==> src/rtl/bit_stuffer.sv <==
// USB-style bit stuffer: inserts a 0 after every RUN_LEN consecutive 1s in the
// serial packet coming from the CRC stage. It passes bits straight through, so
// there is no added latency. Upstream is stalled for one cycle per stuffed bit.
module bit_stuffer #(
  parameter int RUN_LEN = 6,   // legal range 2..15
  parameter int CNT_W   = 8
) (
  input  logic             clk,
  input  logic             rst_L,
  input  logic             inb,
  input  logic             recving,
  input  logic             pause_out,
  output logic             pause_in,
  output logic             outb,
  output logic             sending,
  output logic [CNT_W-1:0] stuff_count
);

  localparam logic [1:0] IDLE  = 2'd0;
  localparam logic [1:0] PASS  = 2'd1;
  localparam logic [1:0] STUFF = 2'd2;

  localparam logic [3:0]       RUN_MAX = 4'(RUN_LEN - 1);
  localparam logic [CNT_W-1:0] CNT_SAT = {CNT_W{1'b1}};

  logic [1:0]       state_q, state_d;
  logic [3:0]       ones_q, ones_d;
  logic [CNT_W-1:0] cnt_q, cnt_d;
  logic [3:0]       ones_eff;

  assign stuff_count = cnt_q;

  // Output decode. Outputs are forced low while reset is held, so a reset
  // landing on a live packet silences the line immediately.
  always_comb begin
    outb     = 1'b0;
    sending  = 1'b0;
    pause_in = pause_out;
    case (state_q)
      IDLE:  if (recving) begin
               outb    = inb;
               sending = 1'b1;
             end
      PASS:  begin
               outb    = inb;
               sending = recving;
             end
      STUFF: begin
               outb     = 1'b0;
               sending  = 1'b1;
               pause_in = 1'b1;
             end
      default: ;
    endcase
    if (!rst_L) begin
      outb     = 1'b0;
      sending  = 1'b0;
      pause_in = 1'b0;
    end
  end

  // Next-state logic. IDLE with recving behaves like PASS with a fresh run,
  // so the first bit of a packet is never lost.
  always_comb begin
    state_d  = state_q;
    ones_d   = ones_q;
    cnt_d    = cnt_q;
    ones_eff = (state_q == IDLE) ? 4'd0 : ones_q;
    if (!pause_out) begin
      case (state_q)
        IDLE, PASS: begin
          if (state_q == IDLE && recving) cnt_d = '0;
          if (!recving) begin
            state_d = IDLE;
            ones_d  = 4'd0;
          end else if (!inb) begin
            state_d = PASS;
            ones_d  = 4'd0;
          end else if (ones_eff == RUN_MAX) begin
            state_d = STUFF;
            ones_d  = 4'd0;
          end else begin
            state_d = PASS;
            ones_d  = ones_eff + 4'd1;
          end
        end
        STUFF: begin
          // The stuffed 0 restarts the run; upstream held its bit meanwhile.
          if (cnt_q != CNT_SAT) cnt_d = cnt_q + CNT_W'(1);
          ones_d  = 4'd0;
          state_d = recving ? PASS : IDLE;
        end
        default: begin
          state_d = IDLE;
          ones_d  = 4'd0;
        end
      endcase
    end
  end

  // State registers.
  always_ff @(posedge clk or negedge rst_L) begin
    if (!rst_L) begin
      state_q <= IDLE;
      ones_q  <= 4'd0;
      cnt_q   <= '0;
    end else begin
      state_q <= state_d;
      ones_q  <= ones_d;
      cnt_q   <= cnt_d;
    end
  end

endmodule

==> config.mk <==
export PLATFORM = ihp-sg13g2
export DESIGN_NAME = bit_stuffer
export DESIGN_NICKNAME = d
export VERILOG_FILES = /design/src/rtl/bit_stuffer.sv
export SDC_FILE = /design/constraint.sdc
export NUM_CORES = 1
export LEC_CHECK = 0
export BUFFER_PORTS_ARGS = -buffer_cell sg13g2_buf_4
export CAP_MARGIN = 10
export CORE_AREA = 18 18 89 85
export CTS_CLUSTER_SIZE = 4
export DETAILED_ROUTE_END_ITERATION = 12
export DIE_AREA = 0 0 107 103
export MAX_ROUTING_LAYER = Metal4
export SYNTH_ARGS = -nofsm -noshare
export SYNTH_HDL_FRONTEND = slang
export SYNTH_SLANG_ARGS = --single-unit
==> constraint.sdc <==
create_clock -name clk -period 1.1 [get_ports clk]
set_input_delay 0 -clock clk [delete_from_list [all_inputs] [get_ports clk]]
set_output_delay 0 -clock clk [all_outputs]
set_load 0.005 [all_outputs]
-- Word level (Yosys, flattened, before mapping)
Index checks and enable logic that the tools add are counted.
- register bits after elaboration: 14
- input bits: 5
- output and inout bits: 11
- word-level logic and storage cells: 38
- add/sub/neg operators: 2
- equal/unequal tests: 6
- mux-type cells: 21
- bitwise operators: 1
- reduce and logical (&&, ||, !) cells: 5
- operators with widths (operator ; count):
    two-way mux 4 bit ; 5
    two-way mux 8 bit ; 2
    one-hot mux 8 bit (2 select lines) ; 1
    adder 8 x 1 -> 8 bit, second input constant ; 1
    != test 8 bit, second input constant ; 1
    two-way mux 1 bit ; 7
    two-way mux 2 bit ; 3
    adder 4 x 1 -> 4 bit, second input constant ; 1
    equality test 4 x 3 -> 1 bit, second input constant ; 1
    != test 2 bit, second input constant ; 2
    one-hot mux 2 bit (2 select lines) ; 1
    AND reduction 4 bit ; 1
    one-hot mux 1 bit (3 select lines) ; 1
    equality test 2 x 1 -> 1 bit, second input constant ; 1
    equality test 2 bit, second input constant ; 1
    zero test 2 bit ; 1
    one-hot mux 1 bit (2 select lines) ; 1
    nonzero test 2 bit ; 1
    OR reduction 2 bit ; 1
    logical AND 1 bit ; 1
    inverter 1 bit ; 1

-- Longest topological paths before layout
Gate-level depths: netlist of run 1.
- word-level depth: 7
- mapped depth: 5
- gate-level depth less buffers: 4

-- Least setup slack after synthesis of run 1
OpenSTA, ideal clock, no wires.
- kind: reg-to-reg
- start point: reg state_q[1]
- end point: reg state_q[0]
- setup time: 0.136 ns
- arrival: 0.728 ns
- data required time: 0.964 ns
- setup slack: 0.237 ns
- cell stages (with the launch flop): 6
- buffers on the path: 1
- clock period less this slack: 0.863 ns
- cell sequence: dfrbpq_1 buf_8 or2_1 nand4_1 o21ai_1 a221oi_1
- word-level cells in the longest chain between the ends: 7
- elaborated cells between the ends (all ways): 10
- classes of those cells: eq/ne (3); mux (5); reduce/logical (2)
- ends and longest elaborated chain (element ; RTL line ; RTL):
    start, declared ; 26 ; logic [1:0] state_q, state_d;
    start signal, assigned ; 108 ; state_q <= state_d;
    zero test 2 bit ; 68, 70 ;
    two-way mux 4 bit ; 68 ; ones_eff = (state_q == IDLE) ? 4'd0 : ones_q;
    equality test 4 x 3 -> 1 bit ; 79 ; end else if (ones_eff == RUN_MAX) begin
    two-way mux 2 bit ; 79 ;
    two-way mux 2 bit ; 76 ; end else if (!inb) begin
    two-way mux 2 bit ; 73 ; if (!recving) begin
    one-hot mux 2 bit (2 select lines) (*) ; 70 ; case (state_q)
Mark *: on every way between the ends. The rest lies on a longest branch, timed or not.
A chain may end at the register's enable or synchronous reset.

-- Worst setup path after layout of run 1
- start point: reg cnt_q[4] (netlist: stuff_count[4])
- end point: reg cnt_q[2] (netlist: stuff_count[2])
- word-level cells in the longest chain between the ends: 3
- ends and longest elaborated chain (element ; RTL line ; RTL):
    start, declared ; 28 ; logic [CNT_W-1:0] cnt_q, cnt_d;
    start signal, assigned ; 110 ; cnt_q <= cnt_d;
    != test 8 bit ; 89 ; if (cnt_q != CNT_SAT) cnt_d = cnt_q + CNT_W'(1);
    != test 2 bit (no source line) ; -- ;
    AND reduction 4 bit (no source line) ; -- ;
Every way passes these cells.

==> impl_metrics.csv, run 1 <==
group,metric,value,unit
sta,rsz0062_at_grt,"no",
clock_network,htree_levels,1,
clock_network,numCtsBuffers,3,
critical_path,required,1140,ps
drt,num_vias,836,
floorplan,core-area,4530,µm²
floorplan,start_util,0.331,
drt,wl_metal4,43,µm
clock_network,clk_pin_slew,50,ps
worst_hold_path,hp-class,"input port to flip-flop",
critical_path,cp_max_fo,6,
finish,antenna_cells,0,
pwr,leakage,0.174,µW
floorplan,well_tap_count,0,
finish,final_cell_mix,"buf_4 (19), dfrbpq_1 (14), inv_1 (13)",
grt,track_usage,0.0552,
synthesis,synth_seq_area_share,0.457,
critical_path,max_stage_delay,250,ps
drt,viasPerCell,6.38,
place,dp_hpwl,2320,µm
sta,drv_fanout,0,
drt,routed_wirelength,2940,µm
finish,design_area,1850,µm²
floorplan,dieWidth,107,µm
place,place_congestion,0.560,
sta,tns,0,ps
synthesis,ys_ff_latch,14,
drt,wl_metal3,1260,µm
floorplan,die_y,103,µm
critical_path,crit_type,"flip-flop to flip-flop",
grt,grt_pass1_wl,4960,µm
grt,grt_pass1_vias,807,
critical_path,critPathLaunchType,"flip-flop",
grt,grt_overflow,0,
place,place_area,1760,µm²
sta,setup_viol,0,
pwr,power_density,552,nW/µm²
sta,fmax,1010,MHz
critical_path,r2r_setup_slack,110,ps
synthesis,yosysWarnings,1,
synthesis,synth_nets,108,
drt,ant_nets,0,
finish,final.fill_count,295,
sta,timing.hold.ws,15.3,ps
synthesis,synthTopCellsByArea,"dfrbpq_1 (46%), o21ai_1 (6.6%), nor2_1 (6.3%)",
floorplan,io_pins,16,
pwr,vdd_drop_max,3.23,mV
synthesis,postSynthCellCount,103,
drt,firstDrtPassIters,4,
clock_network,clock_latency,180,ps
floorplan,dieArea,11000,µm²
critical_path,cp_cell_sequence,"nand4_1 -> nor3_2 -> nor2_2 -> o21ai_1",
sta,final_hold_viol_count,0,
finish,drive_gt1_frac,0.191,
finish,utilization,0.408,
clock_network,root_buffer,"buf_4",
floorplan,std_cell_rows,17,
grt,antenna_found_initial,0,
clock_network,clock_path_buffers,2,
critical_path,cp-end-kind,"flip-flop",
run_status,status,"finished clean",
flow_run,drv_cap,0,
place,port_buffers,15,
sta,finClkSkew,3.55,ps
synthesis,netlist_area,1500,µm²
synthesis,yosysTopAreaCell,"dfrbpq_1",
sta,min_period,989,ps
drt,initialDrtViolationCount,48,
grt,grt_max_degree,9,
sta,worst_pin_slew,239,ps
clock_network,cts_tree,"done",
sta,slew_headroom,0.905,
finish,area_growth,23.2,%
synthesis,avgSynthCellArea,14.6,µm²
finish,layout.nets,138,
synthesis,yosys.area.top_type_share,0.457,
drt,drc,0,
critical_path,cp_slowest_cell,"dfrbpq_1",
drt,wl_per_cell,22.5,µm
sta,period_share,0.899,
synthesis,ys_types,24,
sta,slew_violations,0,
clock_network,clock-sinks,14,
critical_path,crit_arrival,1030,ps
finish,mostFrequentLayoutCell,"buf_4",
drt,wirelength_metal2,1640,µm
-- final timing paths --
kind,startpoint,end,depth (start not counted)
worst max-delay path,stuff_count[4],stuff_count[2],4
worst min-delay path,recving,state_q[0],3
worst max register to register,stuff_count[4],stuff_count[2],4
worst min register to register,stuff_count[7],stuff_count[7],1
max in group asynchronous,rst_L,stuff_count[3],3
min in group asynchronous,rst_L,ones_q[3],2
-- registers in the layout, summed over array words and instances (netlist names) --
signal	flops
state_q	2
ones_q	4
stuff_count	8
-- routing by layer --
layer	GRT usage	vias to the layer above	part of all wire
Metal2	0.0987	392	0.56
Metal5	-	-	0
Metal4	0	0	0.015
Metal1	-	430	-
Metal3	0.0645	14	0.43
-- synth_stat cells --
| library cell | count |
|---|---|
| nor2b_1 | 2 |
| nand3b_1 | 1 |
| inv_1 | 13 |
| a21oi_1 | 7 |
| xnor2_1 | 1 |
| o21ai_1 | 11 |
| nand4_1 | 7 |
| a21o_1 | 1 |
| nand3_1 | 5 |
| and4_1 | 1 |
| and2_1 | 2 |
| nor2_1 | 13 |
| dfrbpq_1 | 14 |
| or3_1 | 1 |
| nor3_1 | 3 |
| a22oi_1 | 4 |
| buf_1 | 1 |
| buf_8 | 1 |
| nor4_2 | 1 |
| nand2b_2 | 2 |
| or2_1 | 3 |
| nand2_1 | 5 |
| nor4_1 | 3 |
| a221oi_1 | 1 |
-- stage by stage --
stage               cells  total power, µW  setup slack, ps
floorplan             103              763              237
global placement      126              814             97.9
detailed placement    126              817             94.7
CTS                   130             1020             76.4
global route          131             1050             11.3
finish                131             1020              111
-- worst max-delay path: cells and delay by family, from the launching register on --
kind / cells / cell delay [ps]
and+or+nand+nor: 3 / 500
DFF: 1 / 250
AOI/OAI and AO/OA: 1 / 110
-- area by class of cell --
| class | count | area (µm²) | share of cell area |
|---|---|---|---|
| Multi-Input combinational cell | 74 | 729 | 0.394 |
| Sequential cell | 14 | 686 | 0.371 |
| Timing Repair Buffer | 27 | 321 | 0.174 |
| Inverter | 13 | 70.8 | 0.0382 |
| Clock buffer | 3 | 43.5 | 0.0235 |
-- where the power goes --
group / internal [µW] / switching, µW
Clock: 101 / 110
Sequential: 705 / 16.8
Combinational: 44.3 / 43.2
Total: 850 / 170
-- logic make-up after synthesis --
group | share of synthesized area
compound gates | 0.156
xor+xnor | 0.00966
buf+inv | 0.0676
flops | 0.457
simple gates | 0.310
-- repair_timing --
action,in CTS,in global routing
hold buffers,1,0
gates resized for setup,0,3
setup buffers,0,1
endpoints found under the setup margin,0,7
endpoints found under the hold margin,1,0
Power figures use the tool's default switching activity.
==> inputs of run 2 (changes only) <==
--- a/config.mk
+++ b/config.mk
@@ -7,10 +7,10 @@
 export LEC_CHECK = 0
 export BUFFER_PORTS_ARGS = -buffer_cell sg13g2_buf_4
 export CAP_MARGIN = 10
-export CORE_AREA = 18 18 89 85
+export CORE_AREA = 18 18 82 85
 export CTS_CLUSTER_SIZE = 4
 export DETAILED_ROUTE_END_ITERATION = 12
-export DIE_AREA = 0 0 107 103
+export DIE_AREA = 0 0 100 103
 export MAX_ROUTING_LAYER = Metal4
 export SYNTH_ARGS = -nofsm -noshare
 export SYNTH_HDL_FRONTEND = slang
==> run 2 against run 1 <==
Via count decreased by 4.3%. Sequential power is 1% lower. Clock power is 22% lower. Maximum frequency grew 0.72%. Wire length fell by 2.6%. Cell area rose by 0.29%. Total power decreased by 5.1%. Critical endpoint is now stuff_count[4]. Largest cell class unchanged. Highest routed layer unchanged.
==> impl_metrics.csv, run 2 (synthesis results as in run 1) <==
group,metric,value,unit
pwr,leakage,0.146,µW
finish,design_area,1860,µm²
run_status,status,"finished clean",
clock_network,cts_post_setup_buffers_inserted,0,
finish,area_growth,23.6,%
critical_path,cp-end-kind,"flip-flop",
drt,viasPerCell,6.02,
grt,antenna_found_initial,0,
drt,wl_per_cell,21.5,µm
grt,grt.busiest_layer,"Metal2",
grt,metal4_usage,0,
grt,grt_pass1_wl,5080,µm
critical_path,crit_type,"flip-flop to flip-flop",
finish,mostFrequentLayoutCell,"buf_4",
finish,antenna_cells,0,
sta,layout_setup_ws,118,ps
finish,layout.nets,140,
finish,final_cell_mix,"buf_4 (15), dfrbpq_1 (14), inv_1 (13)",
grt,grt_max_degree,9,
finish,drive_gt1_frac,0.173,
floorplan,start_util,0.369,
finish,utilization,0.456,
sta,min_period,982,ps
sta,tns,0,ps
sta,drv_fanout,0,
critical_path,r2r_setup_slack,120,ps
drt,drc,0,
grt,grt_overflow,0,
clock_network,htree_levels,1,
clock_network,clock_path_buffers,2,
drt,initialDrtViolationCount,77,
sta,setup_viol,0,
sta,finClkSkew,8.13,ps
finish,final.fill_count,257,
clock_network,clock-sinks,14,
clock_network,root_buffer,"buf_2",
clock_network,clk_pin_slew,90,ps
grt,grtUsagemetal2,0.108,
sta,period_share,0.892,
critical_path,max_stage_delay,260,ps
floorplan,std_cell_rows,17,
critical_path,cp_cell_sequence,"nand4_1 -> nor3_2 -> nor2_2 -> o21ai_1",
pwr,power_density,522,nW/µm²
worst_hold_path,hp-class,"input port to flip-flop",
floorplan,io_pins,16,
floorplan,dieWidth,100,µm
place,dp_hpwl,2240,µm
critical_path,cp_slowest_cell,"dfrbpq_1",
grt,grt_pass1_vias,877,
drt,routed_wirelength,2870,µm
finish,largest_reg_flops,8,
drt,firstDrtPassIters,4,
place,place_area,1770,µm²
critical_path,required,1160,ps
sta,slew_headroom,0.904,
clock_network,cts_tree,"done",
critical_path,crit_arrival,1040,ps
sta,slew_violations,0,
sta,timing.hold.ws,135,ps
sta,rsz0062_at_grt,"no",
place,place_congestion,0.614,
flow_run,drv_cap,0,
floorplan,die_y,103,µm
grt,track_usage,0.0608,
floorplan,well_tap_count,0,
critical_path,critPathLaunchType,"flip-flop",
sta,final_hold_viol_count,0,
place,place_ws,89.5,ps
pwr,vdd_drop_max,1.54,mV
drt,ant_nets,0,
sta,worst_pin_slew,242,ps
place,port_buffers,15,
critical_path,cp_max_fo,6,
grt,use_metal3,0.0718,
sta,fmax,1020,MHz
floorplan,core-area,4070,µm²
clock_network,numCtsBuffers,3,
drt,num_vias,800,
floorplan,dieArea,10300,µm²
clock_network,clock_latency,180,ps
==> run 2: timing repair <==
item	4_1_cts	5_1_grt
hold endpoints to repair	4	0
hold buffers	3	0
resized for setup	0	2
endpoints found under the setup margin	0	6
==> run 2: per-stage QoR <==
| step | std cells | total power, µW |
|---|---|---|
| 4_1_cts | 133 | 973 |
| 6_report | 133 | 969 |
| 2_1_floorplan | 103 | 763 |
| 3_3_place_gp | 127 | 813 |
| 5_1_grt | 133 | 1010 |
| 3_5_place_dp | 127 | 814 |
==> run 2: worst paths after layout <==
kind,start,endpoint,cells past startpoint
worst max-delay path,stuff_count[4],stuff_count[4],4
worst min-delay path,inb,state_q[0],4
worst max register to register,stuff_count[4],stuff_count[4],4
worst min register to register,stuff_count[6],stuff_count[6],2
max in group asynchronous,rst_L,ones_q[1],3
min in group asynchronous,rst_L,ones_q[3],2
==> run 2: area by class of cell <==
| cell class | count | area [µm²] | area share |
|---|---|---|---|
| inverters | 13 | 70.8 | 0.0381 |
| flip-flops and latches | 14 | 686 | 0.370 |
| clock buffers | 3 | 27.2 | 0.0147 |
| repair buffers | 29 | 347 | 0.187 |
| multi-input cells | 74 | 726 | 0.391 |
==> run 2: critical path: cells and delay by family (launching register included) <==
family	cells	cell delay, ps
and+or+nand+nor	3	500
DFF	1	260
AOI/OAI and AO/OA	1	100
==> run 2: metal layers <==
layer	routed length [µm]	vias up
Metal5	0	-
Metal4	20	0
Metal1	-	438
Metal2	1520	352
Metal3	1330	10
==> run 2: where the power goes <==
part	internal (µW)	switching [µW]
Combinational	47.7	45.3
Sequential	699	13.3
Clock	55.3	108
Total	802	167
==> inputs of run 3 (changes only) <==
==> constraint.sdc (replaced) <==
create_clock -name clk -period 0.9 [get_ports clk]
set_input_delay 0 -clock clk [delete_from_list [all_inputs] [get_ports clk]]
set_output_delay 0 -clock clk [all_outputs]
set_load 0.005 [all_outputs]
==> run 3 against run 2 <==
Maximum frequency grew 11%. Total power grew 21%. Sequential share of layout area shrank 2.0 points. Clock skew shrank 2.7 ps. Flip-flop and latch count is the same. Cell area grew 7.1%. Clock power grew 12%. Combinational power grew 21%. Cell count grew 11%. Register-to-register slack lost 100 ps. Utilization grew 3.3 points. Critical path type unchanged. Largest cell class unchanged.
==> impl_metrics.csv, run 3 (synthesis results as in run 1) <==
group,metric,value,unit
run_status,status,"finished clean",
sta,slew_violations,0,
clock_network,clk_pin_slew,80,ps
critical_path,crit_arrival,940,ps
pwr,internal_power,983,µW
grt,grt_max_degree,9,
place,dp_cells,140,
clock_network,root_buffer,"buf_2",
sta,drv_fanout,0,
finish,regArea,695,µm²
pwr,swShare,0.162,
drt,ant_nets,0,
critical_path,cp_max_fo,7,
flow_run,drv_cap,0,
floorplan,die_y,103,µm
critical_path,reg2reg_from,"state_q[1]",
finish,antenna_cells,0,
grt,track_usage,0.0561,
grt,grt_overflow,0,
drt,wl_per_cell,20.0,µm
finish,mostFrequentLayoutCell,"buf_1",
place,place_congestion,0.599,
pwr,leakage,0.140,µW
finish,drive_gt1_frac,0.279,
floorplan,std_cell_rows,17,
critical_path,required,950,ps
critical_path,endpoint,"ones_q[2]",
critical_path,r2r_setup_slack,20,ps
pwr,power_density,590,nW/µm²
grt,grt_pass1_vias,783,
clock_network,clock_latency,170,ps
critical_path,cp-startpoint,"state_q[1]",
worst_hold_path,hp-class,"input port to flip-flop",
critical_path,worstRegToRegCells,4,
floorplan,dieWidth,100,µm
drt,initialDrtViolationCount,64,
sta,timing.hold.ws,28.4,ps
finish,layout.nets,154,
critical_path,crit_type,"flip-flop to flip-flop",
sta,min_period,885,ps
pwr,pwr-share-seq,0.748,
critical_path,cp-end-kind,"flip-flop",
sta,rsz0062_at_grt,"yes",
critical_path,critPathLaunchType,"flip-flop",
finish,area_growth,32.4,%
sta,period_share,0.983,
clock_network,clock-sinks,14,
clock_network,htree_levels,1,
pwr,p_comb_frac,0.095,
floorplan,start_util,0.369,
clock_network,clock_path_buffers,2,
sta,worst_pin_slew,210,ps
floorplan,io_pins,16,
grt,antenna_found_initial,0,
sta,final_hold_viol_count,0,
floorplan,dieArea,10300,µm²
drt,routed_wirelength,2940,µm
place,dp_hpwl,2330,µm
finish,multi_input_area,762,µm²
finish,final_cell_mix,"buf_1 (21), buf_4 (15), inv_1 (13)",
critical_path,r2r_end,"ones_q[2]",
sta,fmax,1130,MHz
sta,slew_headroom,0.916,
grt,grt_pass1_wl,4750,µm
drt,viasPerCell,5.90,
finish,largest_reg_flops,8,
drt,num_vias,868,
clock_network,cts_tree,"done",
drt,firstDrtPassIters,4,
pwr,p_sw,189,µW
pwr,pwr-share-clk,0.156,
pwr,vdd_drop_max,3.50,mV
finish,final.fill_count,245,
floorplan,well_tap_count,0,
sta,finClkSkew,5.39,ps
finish,fin_cells,147,
clock_network,numCtsBuffers,3,
drt,drc,0,
sta,setup_viol,0,
place,port_buffers,15,
floorplan,core-area,4070,µm²
-- run 3: worst min-delay path by stage --
stage               cells past startpoint  slack, ps          to    start
global placement                        3        200  state_q[0]  recving
CTS                                     3         20  state_q[0]  recving
global route                            3         20  state_q[0]  recving
finish                                  3         30  state_q[0]  recving
detailed placement                      3        200  state_q[0]  recving
floorplan                               2         60    pause_in    rst_L
-- run 3: per-stage QoR --
stage                util  total power (µW)  worst slack (ps)  area (µm²)  TNS, ps
floorplan               -               932              36.5        1500        0
global placement    0.459              1000             -11.3        1870    -11.3
detailed placement  0.459              1000             -48.2        1870    -81.9
CTS                 0.468              1180             0.700        1910        0
global route        0.488              1210             -50.2        1990     -204
finish              0.488              1170              15.4        1990        0
-- run 3: per-layer routing --
layer / GRT usage / up-vias / routed length (µm)
Metal3: 0.0637 / 19 / 1320
Metal1: - / 465 / -
Metal5: - / - / 0
Metal4: 0 / 0 / 76
Metal2: 0.103 / 384 / 1540
-- run 3: power by group through the flow --
stage | registers, µW | clock network, µW | logic, µW
after floorplan | 892 | 0 | 40.3
after global placement | 892 | 0 | 109
after detailed placement | 892 | 0 | 110
after CTS | 875 | 193 | 111
after global routing | 878 | 207 | 123
final | 878 | 183 | 112
-- run 3: worst max-delay path, cell delays in order, from the launching register on --
cell and delay (ps):
dfrbpq_2 230, nand2b_2 130, or3_1 160, nor4_1 140
nand3b_1 100
-- run 3: final cells by class --
cell class	instances	area share
multi-input cells	74	0.383
clock buffers	3	0.0137
flip-flops and latches	14	0.349
inverters	13	0.0356
repair buffers	43	0.218
-- run 3: timing repair --
| action | 4_1_cts | 5_1_grt |
|---|---|---|
| pin swaps | 0 | 12 |
| hold buffers | 0 | 0 |
| setup endpoints to repair | 11 | 15 |
| cloned | 0 | 0 |
| resized for setup | 5 | 12 |
| setup buffers | 0 | 4 |
